**src/rtl/sprite_compositor.sv**
```systemverilog
// Multi-sprite pixel pipeline: double-buffered sprite registers, ROM address generation,
// fixed-priority merge through a writable palette, and per-frame collision reporting.
module sprite_compositor #(
  parameter int unsigned NUM_SPRITES = 4,
  parameter int unsigned SPR_W       = 48,
  parameter int unsigned SPR_H       = 48,
  parameter int unsigned NUM_FRAMES  = 16,
  parameter int unsigned PIX_BITS    = 4,
  parameter int unsigned COORD_W     = 10,
  parameter logic [23:0] BG_RGB      = 24'h0,
  localparam int unsigned ADDR_W = $clog2(NUM_FRAMES * SPR_W * SPR_H),
  localparam int unsigned SEL_W  = (NUM_SPRITES > 1) ? $clog2(NUM_SPRITES) : 1,
  localparam int unsigned FRM_W  = (NUM_FRAMES > 1) ? $clog2(NUM_FRAMES) : 1,
  // One spare bit so out-of-range image indices can be presented and clamped
  localparam int unsigned FIN_W  = FRM_W + 1
) (
  input  logic                            CLK,
  input  logic                            RESET,
  input  logic [COORD_W-1:0]              hc,
  input  logic [COORD_W-1:0]              vc,
  input  logic                            is_blanking,
  input  logic                            frame_start,
  input  logic                            spr_wr_en,
  input  logic [SEL_W-1:0]                spr_wr_sel,
  input  logic [COORD_W-1:0]              spr_wr_x,
  input  logic [COORD_W-1:0]              spr_wr_y,
  input  logic [FIN_W-1:0]                spr_wr_frame,
  input  logic                            spr_wr_vis,
  input  logic                            pal_wr_en,
  input  logic [PIX_BITS-1:0]             pal_wr_idx,
  input  logic [23:0]                     pal_wr_rgb,
  output logic [NUM_SPRITES*ADDR_W-1:0]   rom_addr,
  input  logic [NUM_SPRITES*PIX_BITS-1:0] rom_data,
  output logic [7:0]                      red,
  output logic [7:0]                      green,
  output logic [7:0]                      blue,
  output logic [NUM_SPRITES-1:0]          collision_mask
);

  typedef struct packed {
    logic [COORD_W-1:0] x;
    logic [COORD_W-1:0] y;
    logic [FRM_W-1:0]   frame;
    logic               vis;
  } spr_t;

  spr_t shadow_q [NUM_SPRITES];
  spr_t shadow_d [NUM_SPRITES];
  spr_t active_q [NUM_SPRITES];
  spr_t active_d [NUM_SPRITES];

  logic [23:0] pal_q [2**PIX_BITS];
  logic [23:0] pal_d [2**PIX_BITS];

  logic [NUM_SPRITES*ADDR_W-1:0] rom_addr_q, rom_addr_d;
  logic [NUM_SPRITES-1:0]        hit0_q, hit0_d, hit1_q, hit1_d;
  logic                          blank0_q, blank0_d, blank1_q, blank1_d;
  logic [NUM_SPRITES-1:0]        coll_acc_q, coll_acc_d, coll_mask_q, coll_mask_d;
  logic [23:0]                   rgb_q, rgb_d;

  logic [FRM_W-1:0]              wr_frame_clamped;
  logic [COORD_W:0]              dx, dy;
  logic [31:0]                   dx32, dy32, addr32;
  logic [NUM_SPRITES-1:0]        opaque, coll_new, others;
  logic [PIX_BITS-1:0]           win_pix;
  int unsigned                   j;

  // Sprite registers and palette; commit copies the pre-write shadow, so a
  // write landing in the frame_start cycle waits for the following commit.
  always_comb begin
    shadow_d = shadow_q;
    active_d = active_q;
    pal_d    = pal_q;
    wr_frame_clamped = (spr_wr_frame >= FIN_W'(NUM_FRAMES)) ? FRM_W'(NUM_FRAMES - 1)
                                                           : spr_wr_frame[FRM_W-1:0];
    for (int unsigned i = 0; i < NUM_SPRITES; i++) begin
      if (spr_wr_en && spr_wr_sel == SEL_W'(i))
        shadow_d[i] = '{x: spr_wr_x, y: spr_wr_y, frame: wr_frame_clamped, vis: spr_wr_vis};
    end
    if (frame_start) active_d = shadow_q;
    if (pal_wr_en) pal_d[pal_wr_idx] = pal_wr_rgb;
  end

  // S0: hit test and ROM address per sprite
  always_comb begin
    rom_addr_d = '0;
    hit0_d     = '0;
    dx = '0; dy = '0; dx32 = '0; dy32 = '0; addr32 = '0;
    blank0_d   = is_blanking;
    for (int unsigned i = 0; i < NUM_SPRITES; i++) begin
      dx   = {1'b0, hc} - {1'b0, active_q[i].x};
      dy   = {1'b0, vc} - {1'b0, active_q[i].y};
      dx32 = 32'(dx);
      dy32 = 32'(dy);
      hit0_d[i] = active_q[i].vis & ~is_blanking & ~dx[COORD_W] & ~dy[COORD_W]
                & (dx32 < SPR_W) & (dy32 < SPR_H);
      addr32 = 32'(active_q[i].frame) * SPR_W * SPR_H + dy32 * SPR_W + dx32;
      if (hit0_d[i]) rom_addr_d[i*ADDR_W +: ADDR_W] = addr32[ADDR_W-1:0];
    end
    hit1_d   = hit0_q;
    blank1_d = blank0_q;
  end

  // S1: priority merge, colour lookup and collision accumulation
  always_comb begin
    opaque   = '0;
    coll_new = '0;
    others   = '0;
    win_pix  = '0;
    j        = 0;
    for (int unsigned i = 0; i < NUM_SPRITES; i++)
      opaque[i] = hit1_q[i] & (rom_data[i*PIX_BITS +: PIX_BITS] != '0);
    for (int unsigned k = 0; k < NUM_SPRITES; k++) begin
      j = NUM_SPRITES - 1 - k;
      if (opaque[j]) win_pix = rom_data[j*PIX_BITS +: PIX_BITS];
    end
    for (int unsigned i = 0; i < NUM_SPRITES; i++) begin
      others      = opaque;
      others[i]   = 1'b0;
      coll_new[i] = opaque[i] & (|others);
    end
    if (blank1_q)     rgb_d = '0;
    else if (|opaque) rgb_d = pal_q[win_pix];
    else              rgb_d = BG_RGB;
    coll_mask_d = coll_mask_q;
    coll_acc_d  = coll_acc_q | coll_new;
    if (frame_start) begin
      coll_mask_d = coll_acc_q;
      coll_acc_d  = coll_new;
    end
  end

  always_ff @(posedge CLK or negedge RESET) begin
    if (!RESET) begin
      for (int unsigned i = 0; i < NUM_SPRITES; i++) begin
        shadow_q[i] <= '0;
        active_q[i] <= '0;
      end
      for (int unsigned i = 0; i < 2**PIX_BITS; i++) pal_q[i] <= '0;
      rom_addr_q  <= '0;
      hit0_q      <= '0;
      hit1_q      <= '0;
      blank0_q    <= 1'b0;
      blank1_q    <= 1'b0;
      coll_acc_q  <= '0;
      coll_mask_q <= '0;
      rgb_q       <= '0;
    end else begin
      shadow_q    <= shadow_d;
      active_q    <= active_d;
      pal_q       <= pal_d;
      rom_addr_q  <= rom_addr_d;
      hit0_q      <= hit0_d;
      hit1_q      <= hit1_d;
      blank0_q    <= blank0_d;
      blank1_q    <= blank1_d;
      coll_acc_q  <= coll_acc_d;
      coll_mask_q <= coll_mask_d;
      rgb_q       <= rgb_d;
    end
  end

  assign rom_addr       = rom_addr_q;
  assign red            = rgb_q[23:16];
  assign green          = rgb_q[15:8];
  assign blue           = rgb_q[7:0];
  assign collision_mask = coll_mask_q;

endmodule

```
**config.mk**
```make
export PLATFORM = ihp-sg13g2
export DESIGN_NAME = sprite_compositor
export DESIGN_NICKNAME = d
export VERILOG_FILES = /design/src/rtl/sprite_compositor.sv
export SDC_FILE = /design/constraint.sdc
export NUM_CORES = 1
export LEC_CHECK = 0
export BUFFER_PORTS_ARGS = -buffer_cell sg13g2_buf_2
export CORE_MARGIN = 20
export CORE_UTILIZATION = 43
export CTS_CLUSTER_SIZE = 7
export DETAILED_ROUTE_END_ITERATION = 7
export PLACE_DENSITY_LB_ADDON = 0.2
export SLEW_MARGIN = 25
export SYNTH_ARGS = -nofsm -noshare
export SYNTH_HDL_FRONTEND = slang
export SYNTH_SLANG_ARGS = --single-unit
```
**constraint.sdc**
```tcl
create_clock -name CLK -period 3.4 [get_ports CLK]
set_clock_uncertainty 0.15 [all_clocks]
set_input_delay 0.68 -clock CLK [delete_from_list [all_inputs] [get_ports CLK]]
set_output_delay 0.68 -clock CLK [all_outputs]
set_load 0.01 [all_outputs]
```
==> impl_table.tex, run 1 <==
\begin{tabular}{lr}
\hline
Metric & Value \\
\hline
\multicolumn{2}{l}{\textbf{Setup path}} \\
Element type at the critical path start & input port \\
Cell mode on critical path & sg13g2\_a221oi\_1 \\
Setup slack, reg-to-reg & 0.02 ns \\
Launch point of the worst reg-to-reg path & active\_q[15] \\
CP top delay family & simple AND/OR/NAND/NOR gates \\
First element of the critical path & hc[1] \\
Ordered list of cells on the worst path & buf\_2, nor2b\_1, a221oi\_1, nand4\_1, buf\_2, nand3\_1, a221oi\_1, a221oi\_1, nand4\_1, buf\_4, a221oi\_1, buf\_2, o21ai\_1, a22oi\_1, and4\_1, buf\_1, nor2\_2, nor4\_2, or3\_1, buf\_1, nor2\_2, nor4\_2, xnor2\_1, nor2\_1 \\
Library cell contributing the largest single delay on the critical path & sg13g2\_and4\_1 \\
Critical path class & input port to flip-flop \\
Largest incremental delay on the critical path & 0.21 ns \\
Sort of element at the end of the critical path & flip-flop \\
Data required, critical path & 3.47 ns \\
CP arrival & 3.58 ns \\
Crit Path Max Fanout & 5 \\
Critical path buffers and inverters & 6 \\
\multicolumn{2}{l}{\textbf{CTS}} \\
Num Clock Sinks & 690 \\
Buffer cell driving the clock tree root & sg13g2\_buf\_16 \\
Maximum clock insertion buffer count & 3 \\
Clock H-tree levels & 4 \\
Clock buffers created by TritonCTS & 116 \\
Worst-path clk slew & 0.02 ns \\
TritonCTS clock tree & done \\
Clock Latency Late Sink & 0.37 ns \\
\multicolumn{2}{l}{\textbf{Power and ir drop}} \\
Design Power & 30.79 mW \\
Share of total power in sequential cells & 43.8\% \\
Largest voltage drop on the vdd net & 0.01619 V \\
Proportion of power drawn by combinational gates & 29.8\% \\
Power density of the placed cells & 371.9 nW/um\^{}2 \\
LEAKAGE & 5526 nW \\
Switching Fraction & 25.02\% \\
Cell internal pwr & 23.08 mW \\
Portion of total power attributed to the clock network & 26.4\% \\
Net switching power & 7.705 mW \\
\multicolumn{2}{l}{\textbf{Routing}} \\
Pre-antenna DRT Iters & 5 \\
Final routed DRC violation total & 0 \\
Final antenna-violating net count & 0 \\
Final routed wirelength across all metal layers & 148200 um \\
WL/cell & 32.28 um \\
Post-detailed-route via-to-cell ratio & 6.325 \\
Via count & 29040 \\
Count of routing violations after the opening detailed-route iteration & 1503 \\
\multicolumn{2}{l}{\textbf{Placement}} \\
Final estimated routing congestion in global placement & 0.4903 \\
Port Buffer Count & 189 \\
Cell area reported after detailed placement & 76260 sq um \\
Post-detail-place hpwl & 116500 um \\
\multicolumn{2}{l}{\textbf{Die}} \\
Standard-cell rows & 106 \\
Area enclosed by the die boundary & 197800 sq um \\
Initial Utilization & 43.51\% \\
Die X & 444.8 um \\
Count of pins on the block boundary & 190 \\
CORE AREA & 161900 sq um \\
Tap cells & 0 \\
Die span in y & 444.8 um \\
\multicolumn{2}{l}{\textbf{STA}} \\
Final count of hold timing violations & 0 \\
Final Setup Violations & 3 \\
Final critical delay including setup and external delays & 3.507 ns \\
PnR worst setup slack & -0.1066 ns \\
Post-route fraction of the period consumed by the critical path & 103.1\% \\
Max-fanout violation count & 1 \\
Setup repair after global routing missed its margin & yes \\
Worst slew margin relative to its limit & 63.90\% \\
Achievable frequency & 285.2 MHz \\
Pins over their slew limit & 0 \\
Slew @ Worst Pin & 0.9053 ns \\
\multicolumn{2}{l}{\textbf{Logic synthesis}} \\
\#FFs+latches synth & 690 \\
Number of different library cells in the post-synthesis netlist & 41 \\
Post-synthesis share of cell area spent on and, or, nand and nor gates & 12.72\% \\
Post-Syn Area & 70460 sq um \\
Average cell area after synthesis & 19.05 sq um \\
Sequential element share of the synthesized area & 47.98\% \\
Mux share of post-synthesis cell area & 20.81\% \\
Yosys Warn Count & 1 \\
Largest family of logic cells by synthesized area & multiplexers \\
Xor-xnor portion of the synthesized cell area & 5.295\% \\
Compound-cell area share of the yosys netlist & 7.077\% \\
Instance count of the mapped netlist & 3699 \\
Synth Net Count & 3797 \\
\multicolumn{2}{l}{\textbf{Run status}} \\
Violated checks & max-fanout violations, negative setup slack \\
Run status & complete, but fails checks \\
\multicolumn{2}{l}{\textbf{Min path}} \\
Hold path startpoint & hit0\_q[0] \\
Min-Delay Path Class & flip-flop to flip-flop \\
\multicolumn{2}{l}{\textbf{GRT}} \\
Pin count of the biggest net entering global routing & 17 \\
Remaining global-route overflow & 0 \\
Metal2 capacity usage during global routing & 24.12\% \\
Number of antenna violations at the first check in global routing & 3 \\
Metal3 Use GR & 14.75\% \\
Via count of the first global-routing pass & 29870 \\
Top Usage Layer GRT & Metal2 \\
Global router's overall resource usage & 9.516\% \\
Global-route wire length before repair & 220200 um \\
GRT Metal4 Usage & 0.09284\% \\
\multicolumn{2}{l}{\textbf{Layout}} \\
Most frequent standard cell in the layout excluding fill and tap cells & sg13g2\_buf\_1 \\
Antenna diode count & 0 \\
Layout fillers & 8863 \\
Fraction of final layout cells with drive strength greater than 1 & 12.13\% \\
Nets & 4677 \\
Final non-filler cell area & 82810 sq um \\
Area growth syn-to-layout & 17.53\% \\
Commonest non-fill, non-tap cells in the layout & sg13g2\_buf\_1 (843), sg13g2\_dfrbpq\_1 (688), sg13g2\_mux2\_1 (556) \\
\multicolumn{2}{l}{\textbf{Run}} \\
Number of violations of the max-capacitance limit & 0 \\
\hline
\end{tabular}
## path summary, 6_finish.rpt
kind                       depth (start not counted)      endpoint
setup / recovery                                  24  rom_addr[62]
hold / removal                                     0     hit1_q[0]
max in group asynchronous                          5    pal_q[335]
setup reg to reg                                  25  rom_addr[62]
hold reg to reg                                    0     hit1_q[0]
min in group asynchronous                          2     pal_q[16]
## final cells by class
class	instances	area, sq um	area share, %
clock buffer	130	5875	7.094
multi-input combinational	2455	32490	39.23
inverter	105	589.7	0.7121
sequential	690	33810	40.82
timing repair buffer	1211	10050	12.14
## cell usage after synthesis (all sizes together)
master  instances  share of area [%]
a21o           33               0.59
a21oi         137                1.8
a221oi         59                1.2
a22oi          46               0.71
and2           43               0.55
and3           14               0.25
and4           12               0.25
buf           449                5.3
dfrbpq        690                 48
inv           105               0.83
mux2          556                 14
mux4          120                6.5
nand2         242                2.5
nand2b         82                1.1
nand3          76               0.98
nand3b         15               0.27
nand4          25               0.39
nor2          266                2.8
nor2b         104                1.3
nor3           64               0.85
nor4           29               0.56
o21ai         214                2.8
or2            33               0.42
or3            18               0.32
or4            10               0.21
xnor2         199                4.1
xor2           58                1.2
## metrics by stage
step	hold WS, ns	util (%)	setup slack [ns]	setup TNS, ns	std cells
after floorplan	0.03358	-	-0.1957	-0.4032	3699
after detailed placement	0.03576	47.09	-0.5351	-5.673	4403
after CTS	0.03419	50.79	0.007788	0	4543
after global routing	0.04172	51.14	-0.2616	-0.9152	4591
final	0.04703	51.14	-0.1066	-0.1674	4591
after global placement	0.04333	47.09	-0.5180	-4.461	4403
## worst reg2reg max path: cells and delay by family, from the launching register on
family          cells  stage delay (ns)
xor+xnor            1             0.12
simple gates       12             1.41
compound gates      5             0.62
flops               1             0.19
buf+inv             7             0.73
## cell families (layout without fill, tap and decap cells)
kind of cell	after synthesis	count (layout)
muxes	676	676
AOI/OAI and AO/OA	489	489
xor gates and xnor gates	257	257
DFF	690	690
buffers and inverters	554	1446
and+or+nand+nor	1033	1033
## power by group through the flow
stage	combinational, mW	sequential [mW]	clock [mW]
6_report	9.17	13.5	8.13
5_1_grt	10.2	13.6	8.49
4_1_cts	8.94	13.5	8.18
3_5_place_dp	8.84	13.6	0
3_3_place_gp	8.75	13.6	0
2_1_floorplan	6.64	13.2	0
## per-layer routing
metal   routed length, um  vias up
Metal1                  -    15200
Metal2              82180    13360
Metal3              62940      478
Metal4               3053        2
Metal5                 21        -
## state kept, by name, indices dropped and copies added (netlist names)
| signal | flops |
|---|---|
| shadow_q | 100 |
| collision_mask | 4 |
| coll_acc_q | 4 |
| rgb_q | 24 |
| hit1_q | 4 |
| rom_addr | 64 |
| active_q | 100 |
| hit0_q | 4 |
| blank1_q | 1 |
| blank0_q | 1 |
| pal_q | 384 |
## what timing repair did
item                       in CTS  in global routing
hold buffers                    0                  0
resized for setup               6                 45
pin swaps                      14                 64
setup endpoints to repair       4                 15
gates cloned                    0                  0
setup buffers                  11                 50
(Power assumes the default switching activity.)
==> run 2: changes to the inputs <==
- TNS_END_PERCENT: not set -> 30
==> run 2 against run 1 <==
- the flow still finishes with violations (max-fanout violations, negative setup slack)
- critical path depth unchanged
- cell area about the same
- sequential power about the same
- first-iteration DRC count decreased by 4.0%
- hold slack got worse by 0.0063 ns
- count of clock-buffer cells in the layout unchanged
- combinational power about the same
- sequential share of layout area about the same
- largest power group unchanged
- core utilization about the same
- final cell count decreased by 0.30%
==> impl_table.tex, run 2 (synthesis gave the netlist of run 1 again) <==
\begin{tabular}{lr}
\hline
Metric & Value \\
\hline
\multicolumn{2}{l}{\textbf{Power and ir drop}} \\
Share of total power in sequential cells & 43.8\% \\
LEAKAGE & 5537 nW \\
Portion of total power attributed to the clock network & 26.4\% \\
Cell internal pwr & 23.10 mW \\
Net switching power & 7.706 mW \\
Switching Fraction & 25.01\% \\
Power density of the placed cells & 372.4 nW/um\^{}2 \\
Largest voltage drop on the vdd net & 0.006861 V \\
Proportion of power drawn by combinational gates & 29.8\% \\
\multicolumn{2}{l}{\textbf{Setup path}} \\
Launch point of the worst reg-to-reg path & active\_q[16] \\
Sort of element at the end of the critical path & flip-flop \\
CP arrival & 3.59 ns \\
RR Endpoint & rom\_addr[63] \\
Library cell contributing the largest single delay on the critical path & sg13g2\_nor4\_2 \\
Ordered list of cells on the worst path & buf\_2, buf\_2, buf\_1, buf\_2, a221oi\_1, buf\_2, buf\_1, nor4\_2, buf\_1, o21ai\_1, nand2\_1, buf\_1, a21o\_1, a221oi\_1, xnor2\_1, a21oi\_1, or2\_1, nor4\_2, nor3\_2, or3\_1, buf\_2, o21ai\_1, nand3\_1, a21oi\_1 \\
Element type at the critical path start & input port \\
Setup slack, reg-to-reg & 0.06 ns \\
Cell mode on critical path & sg13g2\_buf\_2 \\
Crit Path Max Fanout & 6 \\
Critical path class & input port to flip-flop \\
Data required, critical path & 3.48 ns \\
FF-to-FF path depth & 24 \\
Largest incremental delay on the critical path & 0.23 ns \\
\multicolumn{2}{l}{\textbf{CTS}} \\
Clock buffers created by TritonCTS & 116 \\
Clock H-tree levels & 4 \\
Num Clock Sinks & 690 \\
Buffer cell driving the clock tree root & sg13g2\_buf\_16 \\
Maximum clock insertion buffer count & 3 \\
Worst-path clk slew & 0.02 ns \\
CTS hold repair buffers & 0 \\
TritonCTS clock tree & done \\
Clock Latency Late Sink & 0.36 ns \\
\multicolumn{2}{l}{\textbf{STA}} \\
Hold Slack & 0.04075 ns \\
Worst slew margin relative to its limit & 70.39\% \\
PnR worst setup slack & -0.1056 ns \\
Final Setup Violations & 3 \\
Max-fanout violation count & 1 \\
Final count of hold timing violations & 0 \\
Slew @ Worst Pin & 0.7423 ns \\
Setup repair after global routing missed its margin & yes \\
Post-route fraction of the period consumed by the critical path & 103.1\% \\
Achievable frequency & 285.3 MHz \\
Final critical delay including setup and external delays & 3.506 ns \\
Pins over their slew limit & 0 \\
\multicolumn{2}{l}{\textbf{Layout}} \\
Commonest non-fill, non-tap cells in the layout & sg13g2\_buf\_1 (848), sg13g2\_dfrbpq\_1 (689), sg13g2\_mux2\_1 (556) \\
Final std cells w/o fill & 4577 \\
Most frequent standard cell in the layout excluding fill and tap cells & sg13g2\_buf\_1 \\
Register bank with the most flops & pal\_q \\
Top Registers & pal\_q: 384 flops, active\_q: 100 flops, shadow\_q: 100 flops \\
Final non-filler cell area & 82730 sq um \\
Nets & 4663 \\
Largest register FFs & 384 \\
Fraction of final layout cells with drive strength greater than 1 & 11.56\% \\
Area growth syn-to-layout & 17.42\% \\
Post-route core utilization & 51.09\% \\
Antenna diode count & 0 \\
\multicolumn{2}{l}{\textbf{Placement}} \\
Placed Cells incl. Taps & 4420 \\
Post-detail-place hpwl & 116300 um \\
Final estimated routing congestion in global placement & 0.4870 \\
Placement Setup Slack & -0.5454 ns \\
Port Buffer Count & 189 \\
Cell area reported after detailed placement & 76420 sq um \\
\multicolumn{2}{l}{\textbf{GRT}} \\
Number of antenna violations at the first check in global routing & 0 \\
Global router's overall resource usage & 9.586\% \\
Remaining global-route overflow & 0 \\
Via count of the first global-routing pass & 30250 \\
Pin count of the biggest net entering global routing & 17 \\
Global-route wire length before repair & 221500 um \\
\multicolumn{2}{l}{\textbf{Run}} \\
Number of violations of the max-capacitance limit & 0 \\
\multicolumn{2}{l}{\textbf{Die}} \\
Die span in y & 444.8 um \\
Die X & 444.8 um \\
Standard-cell rows & 106 \\
CORE AREA & 161900 sq um \\
Area enclosed by the die boundary & 197800 sq um \\
Count of pins on the block boundary & 190 \\
Initial Utilization & 43.51\% \\
Tap cells & 0 \\
\multicolumn{2}{l}{\textbf{Routing}} \\
WL/cell & 32.51 um \\
Final routed wirelength across all metal layers & 148800 um \\
Final routed DRC violation total & 0 \\
Count of routing violations after the opening detailed-route iteration & 1443 \\
Via count & 29230 \\
Final antenna-violating net count & 0 \\
Pre-antenna DRT Iters & 4 \\
Post-detailed-route via-to-cell ratio & 6.387 \\
\multicolumn{2}{l}{\textbf{Run status}} \\
Violated checks & max-fanout violations, negative setup slack \\
Run status & complete, but fails checks \\
\multicolumn{2}{l}{\textbf{Min path}} \\
Hold depth & 0 \\
Hold path endpoint & hit1\_q[0] \\
Min-Delay Path Class & flip-flop to flip-flop \\
Hold path startpoint & hit0\_q[0] \\
\hline
\end{tabular}
## run 2: changes by cell type in the layout (fill, tap and decap cells not counted), sizes merged
cell / change
buf: -14
## run 2: timing repair
item,CTS,global route
pin swaps,19,38
resized for setup,21,13
endpoints found under the setup margin,4,16
setup buffers,17,13
endpoints found under the hold margin,0,0
## run 2: area by class of cell
type / count / area (sq um)
fillers: 8849 / 79200
flip-flops and latches: 690 / 33800
multi-input cells: 2455 / 32470
repair buffers: 1197 / 10000
clock buffers: 130 / 5875
inverters: 105 / 586.1
## run 2: worst max-delay path by stage
stage | startpoint | to | cells after the start
detailed placement | hc[2] | rom_addr[62] | 24
CTS | hc[0] | rom_addr[62] | 25
floorplan | hc[0] | rom_addr[30] | 26
finish | vc[1] | rom_addr[63] | 24
global route | hc[0] | rom_addr[63] | 25
global placement | hc[2] | rom_addr[62] | 24
## run 2: power by group through the flow
stage               Combinational, mW  Sequential [mW]  Clock (mW)
floorplan                        6.64             13.2           0
global placement                 8.93             13.5           0
detailed placement               9.01             13.6           0
CTS                              9.12             13.5        8.19
global route                     10.1             13.6        8.50
finish                           9.20             13.5        8.13
## run 2: worst max-delay path, delay by kind of cell
kind                   cells  cell delay, ns
XOR/XNOR                   1            0.21
AO/OA/AOI/OAI              7            0.86
buffers and inverters      9            0.93
AND/OR/NAND/NOR            7            0.90
## run 2: per-layer routing
| metal | GRT usage [%] | routed length (um) | vias up |
|---|---|---|---|
| Metal1 | - | - | 15160 |
| Metal2 | 23.89 | 80770 | 13600 |
| Metal3 | 15.24 | 64860 | 472 |
| Metal4 | 0.01899 | 3175 | 2 |
| Metal5 | 0 | 11 | - |
## run 2: metrics by stage
step | power (mW) | setup TNS, ns
global route | 32.25 | -1.017
CTS | 30.80 | -0.02211
floorplan | 19.88 | -0.5759
detailed placement | 22.56 | -5.898
finish | 30.81 | -0.1660
global placement | 22.48 | -4.740
